`config.mk`:
```
export PLATFORM = asap7
export DESIGN_NAME = segment_scan_decoder
export DESIGN_NICKNAME = d
export VERILOG_FILES = /design/src/rtl/segment_scan_decoder.sv
export SDC_FILE = /design/constraint.sdc
export NUM_CORES = 1
export LEC_CHECK = 0
export BUFFER_PORTS_ARGS = -buffer_cell BUFx2_ASAP7_75t_R
export CAP_MARGIN = 10
export CORE_MARGIN = 3
export CORE_UTILIZATION = 38
export CORNER = BC
export CTS_BUF_LIST = BUFx16f_ASAP7_75t_R
export CTS_CLUSTER_DIAMETER = 50
export CTS_CLUSTER_SIZE = 12
export DETAILED_ROUTE_END_ITERATION = 8
export PLACE_DENSITY = 0.56
export SLEW_MARGIN = 25
export SYNTH_ARGS = -nofsm -noshare
export SYNTH_HDL_FRONTEND = slang
export SYNTH_SLANG_ARGS = --single-unit
```
`constraint.sdc`:
```
# times in ps, capacitances in fF
create_clock -name i_clk -period 260 [get_ports i_clk]
set_input_delay 65 -clock i_clk [delete_from_list [all_inputs] [get_ports i_clk]]
set_output_delay 65 -clock i_clk [all_outputs]
set_load 2 [all_outputs]
```
`src/rtl/segment_scan_decoder.sv`:
```
// Snoops a multiplexed active-low 7-segment bus and rebuilds the hex digit shown at each position.
// Optional per-digit refresh timeout is compiled in when SEGMENT_SCAN_TIMEOUT_EN is defined.
module segment_scan_decoder #(
  parameter int DIGITS        = 4,
  parameter int STABLE_CYCLES = 4,
  parameter int TIMEOUT       = 1000000
) (
  input  logic                i_clk,
  input  logic                i_rst_n,
  input  logic [DIGITS-1:0]   i_an,
  input  logic [6:0]          i_seg,
  input  logic                i_err_clr,
  output logic [4*DIGITS-1:0] o_val,
  output logic [DIGITS-1:0]   o_vld,
  output logic [DIGITS-1:0]   o_err,
  output logic                o_upd
);
  localparam int SW = DIGITS + 7;
  localparam int CW = $clog2(STABLE_CYCLES + 1);

  typedef enum logic [1:0] {IDLE, SETTLE, HOLD} state_t;

  logic [SW-1:0]     sync1_reg, sync2_reg, prev_reg;
  state_t            state_reg;
  logic [CW-1:0]     cnt_reg;
  logic              upd_reg;

  logic [DIGITS-1:0] s_an;
  logic [6:0]        s_seg;
  logic              same, single, cap_fire;
  logic              dec_ok, dec_blank;
  logic [3:0]        dec_val;
  logic [DIGITS-1:0] tmo_hit;

  assign s_an     = sync2_reg[SW-1:7];
  assign s_seg    = sync2_reg[6:0];
  assign same     = (sync2_reg == prev_reg);
  assign cap_fire = (state_reg == SETTLE) && same && (cnt_reg == CW'(STABLE_CYCLES));

  always_comb begin
    int lows;
    lows = 0;
    for (int i = 0; i < DIGITS; i++) begin
      if (!s_an[i]) lows++;
    end
    single = (lows == 1);
  end

  always_comb begin
    dec_ok    = 1'b1;
    dec_blank = 1'b0;
    dec_val   = 4'h0;
    case (s_seg)
      7'h40: dec_val = 4'h0;
      7'h79: dec_val = 4'h1;
      7'h24: dec_val = 4'h2;
      7'h30: dec_val = 4'h3;
      7'h19: dec_val = 4'h4;
      7'h12: dec_val = 4'h5;
      7'h02: dec_val = 4'h6;
      7'h78: dec_val = 4'h7;
      7'h00: dec_val = 4'h8;
      7'h10: dec_val = 4'h9;
      7'h08: dec_val = 4'hA;
      7'h03: dec_val = 4'hB;
      7'h46: dec_val = 4'hC;
      7'h21: dec_val = 4'hD;
      7'h06: dec_val = 4'hE;
      7'h0E: dec_val = 4'hF;
      7'h7F: begin
        dec_ok    = 1'b0;
        dec_blank = 1'b1;
      end
      default: dec_ok = 1'b0;
    endcase
  end

  // Synchronizer idles at all-ones (bus dark) so a reset never looks like a lit digit.
  always_ff @(posedge i_clk or negedge i_rst_n) begin
    if (!i_rst_n) begin
      sync1_reg <= '1;
      sync2_reg <= '1;
      prev_reg  <= '1;
      state_reg <= IDLE;
      cnt_reg   <= '0;
      upd_reg   <= 1'b0;
    end else begin
      sync1_reg <= {i_an, i_seg};
      sync2_reg <= sync1_reg;
      prev_reg  <= sync2_reg;
      upd_reg   <= cap_fire | (|tmo_hit);
      case (state_reg)
        IDLE: begin
          if (single) begin
            state_reg <= SETTLE;
            cnt_reg   <= CW'(1);
          end
        end
        SETTLE: begin
          if (!same) begin
            cnt_reg <= CW'(1);
            if (!single) state_reg <= IDLE;
          end else if (cap_fire) begin
            state_reg <= HOLD;
          end else begin
            cnt_reg <= cnt_reg + 1'b1;
          end
        end
        HOLD: begin
          if (!same) begin
            cnt_reg   <= CW'(1);
            state_reg <= single ? SETTLE : IDLE;
          end
        end
        default: state_reg <= IDLE;
      endcase
    end
  end

  assign o_upd = upd_reg;

  genvar gi;
  generate
    for (gi = 0; gi < DIGITS; gi++) begin : g_digit
      logic       hit;
      logic [3:0] val_reg;
      logic       vld_reg, err_reg;

      assign hit = cap_fire && !s_an[gi];

      // A new error on this digit wins over a simultaneous clear request.
      always_ff @(posedge i_clk or negedge i_rst_n) begin
        if (!i_rst_n) begin
          val_reg <= 4'h0;
          vld_reg <= 1'b0;
          err_reg <= 1'b0;
        end else begin
          if (hit) begin
            vld_reg <= dec_ok;
            if (dec_ok) val_reg <= dec_val;
          end else if (tmo_hit[gi]) begin
            vld_reg <= 1'b0;
          end
          err_reg <= (hit && !dec_ok && !dec_blank) || (err_reg && !i_err_clr);
        end
      end

`ifdef SEGMENT_SCAN_TIMEOUT_EN
      localparam int TW = $clog2(TIMEOUT + 1);
      logic [TW-1:0] tmo_reg;

      always_ff @(posedge i_clk or negedge i_rst_n) begin
        if (!i_rst_n) begin
          tmo_reg <= '0;
        end else if (hit) begin
          tmo_reg <= '0;
        end else if (tmo_reg != TW'(TIMEOUT)) begin
          tmo_reg <= tmo_reg + 1'b1;
        end
      end

      assign tmo_hit[gi] = !hit && (tmo_reg == TW'(TIMEOUT - 1));
`else
      // Without refresh counters a digit stays valid until recaptured; TIMEOUT has no effect.
      assign tmo_hit[gi] = (TIMEOUT < 0);
`endif

      assign o_val[4*gi +: 4] = val_reg;
      assign o_vld[gi]        = vld_reg;
      assign o_err[gi]        = err_reg;
    end
  endgenerate
endmodule
```
==> results of run 1 <==
## worst max-delay path, stage by stage (launching register included)
cell	delay (ps)
DFFASRHQNx1	64
AND4x1	39
AND4x1	25
AO21x1	18
NOR3x2	34
NAND2x1	27
OA21x2	21
## cell families (layout without fill, tap and decap cells)
| kind of cell | Yosys count | after routing | share of synthesized area |
|---|---|---|---|
| compound gates | 61 | 61 | 0.168 |
| xor+xnor | 12 | 12 | 0.0447 |
| fa+ha+maj | 1 | 1 | 0.00294 |
| buf+inv | 75 | 123 | 0.106 |
| flops | 63 | 63 | 0.535 |
| other cells | 1 | 63 | 0.000979 |
| simple gates | 62 | 62 | 0.143 |
## per-stage QoR
step	cells	setup slack (ps)	hold slack (ps)	utilization	total power, mW
5_1_grt	463	3.77	24.6	0.482	0.862
6_report	463	12.4	25.8	0.482	0.839
4_1_cts	463	14.9	25.9	0.482	0.843
2_1_floorplan	337	44.6	30.8	-	0.326
3_3_place_gp	447	18.6	30.9	0.453	0.342
3_5_place_dp	447	18.0	31.3	0.453	0.343
## cell type report
class	instances	share of cell area
Clock inverter	7	0.00877
Inverter	54	0.0441
Clock buffer	9	0.0526
Tie cell	63	0.0502
Tap cell	78	0.0415
Timing Repair Buffer	53	0.0755
Sequential cell	63	0.435
Multi-Input combinational cell	136	0.292
## placed cells by master, fill, tap and decap left out, types with 6 or more instances in the layout
cell type,n
AND2x2,8
AND3x1,12
AND4x1,12
AO21x1,10
AO21x2,8
AOI211x1,13
AOI21x1,12
BUFx16f,9
BUFx2,38
BUFx3,14
DFFASRHQNx1,63
INVx1,50
INVx2,8
NOR2x1,6
OA211x2,6
OR4x1,6
TIEHIx1,63
XNOR2x2,7
## worst max-delay path by stage
stage,to,depth (start not counted)
floorplan,g_digit[3].val_reg[0]$_DFFE_PN0P_,7
global placement,g_digit[3].vld_reg$_DFFE_PN0P_,6
detailed placement,g_digit[3].vld_reg$_DFFE_PN0P_,6
CTS,g_digit[3].vld_reg$_DFFE_PN0P_,6
global route,g_digit[2].err_reg$_DFF_PN0_,6
finish,g_digit[1].vld_reg$_DFFE_PN0P_,6
## report_power, final
part / total [mW] / internal, mW / leakage [nW] / switching [mW]
clock: 0.500 / 0.324 / 3.25 / 0.176
combinational: 0.0702 / 0.0281 / 16.3 / 0.0420
sequential: 0.268 / 0.259 / 6.95 / 0.00940
## layer usage
metal | GRT usage | wire (um) | vias to the layer above | share of wire
M7 | 0 | 0 | - | 0
M6 | 0 | 0 | 0 | 0
M5 | 0.0126 | 24 | 0 | 0.030
M4 | 0.0209 | 97 | 23 | 0.12
M3 | 0.0641 | 372 | 144 | 0.46
M2 | 0.0775 | 306 | 1518 | 0.38
M1 | - | - | 1053 | -
==> impl_metrics.csv, run 1 <==
group,metric,value,unit
outcome,outcome,"finished, final reports clean",
grt,grt_pass1_vias,2529,
worst_setup_path,critPathLaunch,"sync2_reg[3]$_DFF_PN1_",
die,fp-row-count,39,
clocking,clockBufferDepth,2,
worst_setup_path,ff2ff_setup_slack,12,ps
yosys,syn-cell-area,44.7,um^2
clocking,root_buffer,"BUFx16f",
worst_setup_path,reg2reg_from,"sync2_reg[3]$_DFF_PN1_",
yosys,ys.flop_type,"DFFASRHQNx1",
sta,setup_viol,0,
route,drt_pass1_iterations,4,
yosys,synth.most_common_cell,"DFFASRHQNx1",
yosys,netlist_instances,275,
final_layout,layout-drive-gt1-share,0.306,
sta,rsz0062_at_grt,"no",
clocking,clock-sinks,63,
clocking,ctsResizeCount,0,
final_layout,nets,394,
die,core_area,114,um^2
final_layout,seq_area,23.9,um^2
final_layout,largest_register_ffs,16,
route,postRouteAntennaNets,0,
route,drtIter0Drc,73,
sta,post-route-period-util,0.952,
yosys,ys_seq_elements,63,
worst_setup_path,reg2reg_to,"g_digit[1].vld_reg$_DFFE_PN0P_",
clocking,clk_pin_slew,10,ps
sta,timing.final.hold_violations,0,
route,drc_errors,0,
worst_setup_path,start_kind,"flop",
yosys,synth_area_leaders,"DFFASRHQNx1, AOI211x1, INVx1",
placed_design,place_area,51.5,um^2
die,start_util,0.393,
sta,tightest_slew,99.6,ps
worst_setup_path,crit_type,"reg2reg",
worst_hold_path,min_from,"i_an[1]",
worst_hold_path,hold_depth,1,
route,viasPerCell,5.91,
final_layout,n_fill_cell,584,
worst_hold_path,min_to,"sync1_reg[8]$_DFF_PN1_",
final_layout,insertedDiodeCount,0,
sta,max_freq,4040,MHz
yosys,synth_top_cells_by_count,"DFFASRHQNx1, INVx1, AOI211x1",
worst_hold_path,hp-class,"in2reg",
route,vias,2738,
sta,finalSetupTns,0,ps
yosys,ys_warn_count,1,
clocking,clk_latency,38,ps
sta,min_period,248,ps
placed_design,hpwl,630,um
die,pin_count,39,
yosys,async_flop_share,1.00,
sta,slew_headroom,0.689,
clocking,cts_tree,"done",
yosys,yosys.area.top_type_share,0.535,
grt,grt-ovfl-total,0,
die,die_h,16.8,um
job,drv_cap,0,
yosys,yosysSeqAreaShare,0.535,
die,dieArea,284,um^2
yosys,avgSynthCellArea,0.162,um^2
route,wl_per_cell,1.73,um
final_layout,fin_area,54.9,um^2
grt,grt_max_degree,26,
grt,track_usage,0.0356,
clocking,htree_levels,3,
worst_setup_path,worst_ep_required_time,282,ps
placed_design,place_congestion,0.552,
route,wl,801,um
worst_setup_path,crit_path_max_fanout,18,
sta,skew,3.40,ps
pwr,power.density,15300,nW/um^2
pwr,peakVddDrop,0.00568,V
clocking,cts_hold_buf,0,
pwr,p_leak,26.5,nW
clocking,cts_setup_buffers,0,
yosys,yosys.area.top_type,"DFFASRHQNx1",
grt,grt_pass1_wl,1300,um
placed_design,numPortBuffers,38,
worst_setup_path,crit_path_end_kind,"flop",
die,die_x,16.8,um
sta,drv_slew,0,
final_layout,area_growth,22.8,%
final_layout,multi_input_comb_area,16.0,um^2
worst_setup_path,reg2reg_depth,6,
yosys,yosysUniqueCellTypes,34,
worst_setup_path,worstPathArrival,269,ps
clocking,numCtsBuffers,9,
(Power assumes the default switching activity.)
==> run 2: changes to the inputs <==
--- a/config.mk
+++ b/config.mk
@@ -15,6 +15,7 @@
 export CTS_CLUSTER_SIZE = 12
 export DETAILED_ROUTE_END_ITERATION = 8
 export PLACE_DENSITY = 0.56
+export SETUP_SLACK_MARGIN = 30.0
 export SLEW_MARGIN = 25
 export SYNTH_ARGS = -nofsm -noshare
 export SYNTH_HDL_FRONTEND = slang
==> impl_metrics.csv, run 2 (same netlist as run 1, synthesis figures left out) <==
group,metric,value,unit
final_layout,final_cells,483,
sta,timing.final.hold_violations,0,
final_layout,layout-drive-gt1-share,0.343,
grt,grt_pass1_wl,1310,um
grt,grt_max_degree,26,
die,pin_count,39,
worst_setup_path,cp_cell_sequence,"BUFx6f, NOR3x1, AND5x1, AO221x2, NOR3x2, BUFx6f, AO21x2, AOI21x1",
final_layout,final_cell_mix,"DFFASRHQNx1, TIEHIx1, INVx1, BUFx2, BUFx3",
worst_setup_path,reg2reg_depth,8,
placed_design,hpwl,630,um
worst_setup_path,worstPathArrival,245,ps
worst_setup_path,crit_path_max_fanout,8,
final_layout,n_fill_cell,594,
sta,post-route-period-util,0.862,
sta,max_freq,4460,MHz
grt,m3_usage,0.0649,
worst_setup_path,crit_path_max_incr_delay,50,ps
die,start_util,0.393,
sta,finalSetupTns,0,ps
clocking,cts_hold_buf,0,
grt,track_usage,0.0359,
worst_setup_path,reg2reg_to,"g_digit[1].val_reg[0]$_DFFE_PN0P_",
die,core_area,114,um^2
worst_setup_path,cp_top_family,"simple AND/OR/NAND/NOR gates",
route,vias,2839,
die,dieArea,284,um^2
route,wl,814,um
worst_hold_path,hp-class,"in2reg",
worst_setup_path,critPathBufInv,2,
grt,grt-ovfl-total,0,
route,routed-wl-m4,97,um
grt,use_m2,0.0779,
job,drv_cap,0,
sta,min_period,224,ps
route,drc_errors,0,
clocking,clk_pin_slew,10,ps
clocking,numCtsBuffers,9,
pwr,p_leak,29.5,nW
final_layout,area_growth,27.9,%
clocking,cts_tree,"done",
route,drt_pass1_iterations,4,
pwr,peakVddDrop,0.00571,V
final_layout,insertedDiodeCount,0,
route,wl_per_cell,1.69,um
clocking,clk_latency,38,ps
clocking,root_buffer,"BUFx16f",
grt,grt_use_m4,0.0209,
sta,drv_slew,0,
placed_design,place_congestion,0.552,
worst_setup_path,worst_ep_required_time,281,ps
worst_hold_path,hold_depth,1,
worst_setup_path,cp_slowest_cell,"DFFASRHQNx1",
final_layout,largest_register_ffs,16,
sta,slew_headroom,0.686,
die,fp-row-count,39,
clocking,htree_levels,3,
placed_design,numPortBuffers,38,
route,postRouteAntennaNets,0,
route,viasPerCell,5.88,
clocking,clock-sinks,63,
route,wl_m3,384,um
placed_design,dp.cells,447,
pwr,power.density,14800,nW/um^2
final_layout,nets,414,
grt,grt_pass1_vias,2563,
sta,rsz0062_at_grt,"yes",
route,drtIter0Drc,83,
grt,grt_busiest_layer,"M2",
sta,skew,3.50,ps
worst_setup_path,cp_common_cell,"BUFx6f",
route,wl_m2,307,um
die,die_h,16.8,um
clocking,clockBufferDepth,2,
worst_setup_path,crit_path_end_kind,"flop",
worst_setup_path,reg2reg_from,"sync2_reg[5]$_DFF_PN1_",
outcome,outcome,"finished, final reports clean",
sta,tightest_slew,100,ps
worst_setup_path,crit_type,"reg2reg",
worst_hold_path,min_to,"sync1_reg[8]$_DFF_PN1_",
worst_setup_path,path_depth,8,
worst_hold_path,min_from,"i_an[1]",
worst_setup_path,ff2ff_setup_slack,36,ps
die,die_x,16.8,um
worst_setup_path,start_kind,"flop",
sta,setup_viol,0,
[run 2: layer usage]
| metal | vias to the layer above | share of wire |
|---|---|---|
| M1 | 1093 | - |
| M2 | 1582 | 0.38 |
| M3 | 140 | 0.47 |
| M4 | 24 | 0.12 |
| M5 | 0 | 0.029 |
| M6 | 0 | 0 |
| M7 | - | 0 |
[run 2: area by class of cell]
class | instances | area (um^2) | area share
Inverter | 54 | 2.42 | 0.0424
Timing Repair Buffer | 73 | 6.40 | 0.112
Multi-Input combinational cell | 136 | 16.0 | 0.281
Sequential cell | 63 | 23.9 | 0.418
Tap cell | 78 | 2.27 | 0.0398
Tie cell | 63 | 2.76 | 0.0482
Clock buffer | 9 | 2.89 | 0.0505
Clock inverter | 7 | 0.481 | 0.00842
[run 2: how the worst max path moves through the flow]
stage	end	from	slack (ps)
floorplan	g_digit[3].val_reg[0]$_DFFE_PN0P_	sync2_reg[9]$_DFF_PN1_	45
global placement	g_digit[3].vld_reg$_DFFE_PN0P_	sync2_reg[3]$_DFF_PN1_	19
detailed placement	g_digit[3].vld_reg$_DFFE_PN0P_	sync2_reg[3]$_DFF_PN1_	18
CTS	g_digit[3].val_reg[1]$_DFFE_PN0P_	sync2_reg[1]$_DFF_PN1_	34
global route	g_digit[2].val_reg[3]$_DFFE_PN0P_	sync2_reg[4]$_DFF_PN1_	29
finish	g_digit[1].val_reg[0]$_DFFE_PN0P_	sync2_reg[5]$_DFF_PN1_	36
[run 2: repair_timing]
item / in CTS / in global routing
cloned: 0 / 1
endpoints found under the setup margin: 27 / 16
setup buffers: 9 / 10
resized for setup: 2 / 1
pin swaps: 0 / 11
[run 2: report_power, final]
part	switching (mW)	internal (mW)
clock	0.175	0.324
sequential	0.00639	0.259
combinational	0.0467	0.0343
total	0.228	0.618
[run 2: through the flow]
| stage | power [mW] | hold WS [ps] | utilization | cell area [um^2] | setup WS, ps |
|---|---|---|---|---|---|
| floorplan | 0.326 | 30.8 | - | 47.4 | 44.6 |
| global placement | 0.342 | 30.9 | 0.453 | 51.5 | 18.6 |
| detailed placement | 0.343 | 31.3 | 0.453 | 51.5 | 18.0 |
| CTS | 0.850 | 25.9 | 0.493 | 56.1 | 34.3 |
| global route | 0.870 | 24.6 | 0.502 | 57.1 | 28.9 |
| finish | 0.846 | 26.0 | 0.502 | 57.1 | 35.9 |
==> run 3: changes to the inputs <==
--- a/config.mk
+++ b/config.mk
@@ -5,6 +5,7 @@
 export SDC_FILE = /design/constraint.sdc
 export NUM_CORES = 1
 export LEC_CHECK = 0
+export ABC_AREA = 1
 export BUFFER_PORTS_ARGS = -buffer_cell BUFx2_ASAP7_75t_R
 export CAP_MARGIN = 10
 export CORE_MARGIN = 3
@@ -14,7 +15,7 @@
 export CTS_CLUSTER_DIAMETER = 50
 export CTS_CLUSTER_SIZE = 12
 export DETAILED_ROUTE_END_ITERATION = 8
-export PLACE_DENSITY = 0.56
+export PLACE_DENSITY = 0.55
 export SETUP_SLACK_MARGIN = 30.0
 export SLEW_MARGIN = 25
 export SYNTH_ARGS = -nofsm -noshare
==> impl_metrics.csv, run 3 <==
group,metric,value,unit
worst_setup_path,critPathLaunch,"sync2_reg[2]$_DFF_PN1_",
clocking,numCtsBuffers,9,
grt,grt_busiest_layer,"M2",
route,postRouteAntennaNets,0,
final_layout,final_cell_mix,"DFFASRHQNx1, TIEHIx1, INVx1, BUFx2, NAND2x1",
route,drc_errors,0,
worst_setup_path,crit_type,"reg2reg",
grt,grt_pass1_wl,1470,um
clocking,clk_pin_slew,8,ps
sta,drv_slew,0,
route,vias,3002,
grt,grt_pass1_vias,2893,
sta,rsz0062_at_grt,"yes",
worst_setup_path,reg2reg_to,"cnt_reg[2]$_DFFE_PN0P_",
grt,track_usage,0.0376,
grt,grt_max_degree,21,
die,die_x,17.6,um
worst_setup_path,reg2reg_from,"sync2_reg[2]$_DFF_PN1_",
clocking,htree_levels,3,
die,fp-row-count,42,
yosys,netlist_instances,334,
placed_design,numPortBuffers,38,
placed_design,place_congestion,0.535,
yosys,ys_seq_elements,63,
pwr,peakVddDrop,0.00519,V
grt,grt-ovfl-total,0,
yosys,synth_area_leaders,"DFFASRHQNx1, OAI21x1, NAND3x1",
final_layout,layout-drive-gt1-share,0.331,
clocking,clockBufferDepth,2,
worst_hold_path,hp-class,"in2reg",
final_layout,insertedDiodeCount,0,
yosys,avgSynthCellArea,0.154,um^2
yosys,yosys.area.top_type_share,0.463,
grt,grt_use_m4,0.0188,
die,die_h,17.6,um
sta,post-route-period-util,0.869,
die,start_util,0.392,
worst_setup_path,worstPathArrival,248,ps
final_layout,largest_register_ffs,16,
worst_hold_path,min_from,"i_seg[4]",
route,drtIter0Drc,53,
job,drv_cap,0,
sta,skew,3.35,ps
final_layout,nets,477,
yosys,async_flop_share,1.00,
final_layout,final_cells,552,
placed_design,dp.cells,510,
grt,m3_usage,0.0716,
final_layout,n_fill_cell,684,
sta,finalSetupTns,0,ps
route,drt_pass1_iterations,3,
yosys,synth.most_common_cell,"DFFASRHQNx1",
grt,use_m2,0.0808,
yosys,ys.flop_type,"DFFASRHQNx1",
worst_hold_path,hold_depth,1,
clocking,cts_tree,"done",
placed_design,hpwl,721,um
worst_setup_path,crit_path_max_fanout,3,
final_layout,area_growth,27.8,%
worst_setup_path,ff2ff_setup_slack,34,ps
pwr,p_leak,35.1,nW
sta,tightest_slew,73.8,ps
yosys,ys_warn_count,1,
die,dieArea,311,um^2
worst_setup_path,worst_ep_required_time,282,ps
worst_setup_path,reg2reg_depth,10,
worst_setup_path,start_kind,"flop",
worst_setup_path,crit_path_end_kind,"flop",
yosys,yosys.area.top_type,"DFFASRHQNx1",
die,core_area,132,um^2
route,viasPerCell,5.44,
route,wl_per_cell,1.65,um
sta,max_freq,4430,MHz
pwr,p_total,912,uW
sta,hold-worst-slack,26.4,ps
sta,timing.final.hold_violations,0,
clocking,root_buffer,"BUFx16f",
sta,min_period,226,ps
die,pin_count,39,
sta,slew_headroom,0.769,
route,wl,911,um
sta,setup_viol,0,
yosys,yosysSeqAreaShare,0.463,
outcome,outcome,"finished, final reports clean",
yosys,yosysUniqueCellTypes,31,
yosys,syn-cell-area,51.6,um^2
yosys,synth_top_cells_by_count,"DFFASRHQNx1, INVx1, NAND2x1",
clocking,clock-sinks,63,
clocking,cts_hold_buf,0,
worst_hold_path,min_to,"sync1_reg[4]$_DFF_PN1_",
clocking,clk_latency,38,ps
pwr,power.density,13800,nW/um^2
run 3: cell count changes after synthesis, sizes merged, moves of 7 or more:
| cell | delta |
|---|---|
| AOI21 | -7 |
| INV | +10 |
| XOR2 | +10 |
| AND4 | -12 |
| NAND3 | +22 |
| NAND2 | +45 |
| AO21 | -14 |
| AOI211 | -13 |
| NOR2 | +19 |
| OAI21 | +33 |
run 3: power breakdown:
part	leakage, nW	total, mW	switching, mW	internal (mW)
Clock	3.16	0.490	0.169	0.321
Sequential	6.96	0.278	0.0127	0.265
Combinational	24.9	0.143	0.0879	0.0555
run 3: critical path: stages (launching register included):
cell	delay (ps)
DFFASRHQNx1	52
BUFx3	21
XNOR2x2	27
AND2x2	14
AND2x2	20
NAND3x2	13
BUFx6f	16
OAI21x1	12
INVx1	11
NAND2x1	11
OAI21x1	10
run 3: worst max path at each step:
stage | to | cells past startpoint
6_report | cnt_reg[2]$_DFFE_PN0P_ | 10
5_1_grt | g_digit[3].val_reg[0]$_DFFE_PN0P_ | 9
4_1_cts | g_digit[3].val_reg[0]$_DFFE_PN0P_ | 8
3_5_place_dp | g_digit[2].val_reg[1]$_DFFE_PN0P_ | 11
3_3_place_gp | g_digit[0].val_reg[0]$_DFFE_PN0P_ | 12
2_1_floorplan | g_digit[0].val_reg[1]$_DFFE_PN0P_ | 11
run 3: routing by layer:
layer	routed length (um)	vias to the layer above
M4	94	17
M3	437	104
M2	359	1672
M6	0	0
M7	0	-
M5	19	0
M1	-	1209
run 3: metrics by stage:
stage          instance area, um^2  utilization  setup slack [ps]
6_report                      65.9        0.501              34.1
5_1_grt                       65.9        0.501              27.2
4_1_cts                       63.8        0.485              30.3
3_5_place_dp                  58.8        0.447              17.0
3_3_place_gp                  58.8        0.447              19.5
2_1_floorplan                 54.3            -              39.0
run 3: cell type report:
class | count | area [um^2] | share of cell area
clock buffers | 9 | 2.89 | 0.0438
tie cells | 63 | 2.76 | 0.0418
inverters | 64 | 3.11 | 0.0471
clock inverters | 7 | 0.408 | 0.00619
multi-input cells | 191 | 24.1 | 0.365
repair buffers | 71 | 6.36 | 0.0965
well taps | 84 | 2.45 | 0.0372
flip-flops and latches | 63 | 23.9 | 0.362
run 3: timing repair:
item,in CTS,in global routing
setup buffers,12,14
endpoints found under the setup margin,26,16
pin swaps,1,8
endpoints found under the hold margin,0,0
resized for setup,4,6
run 3: kinds of logic after synthesis:
logic type,Yosys count,share of synthesized area
other,1,0.000848
flip-flops,63,0.463
AND/OR/NAND/NOR,129,0.293
buffers and inverters,79,0.0882
XOR/XNOR,18,0.0560
AO/OA/AOI/OAI,44,0.0984
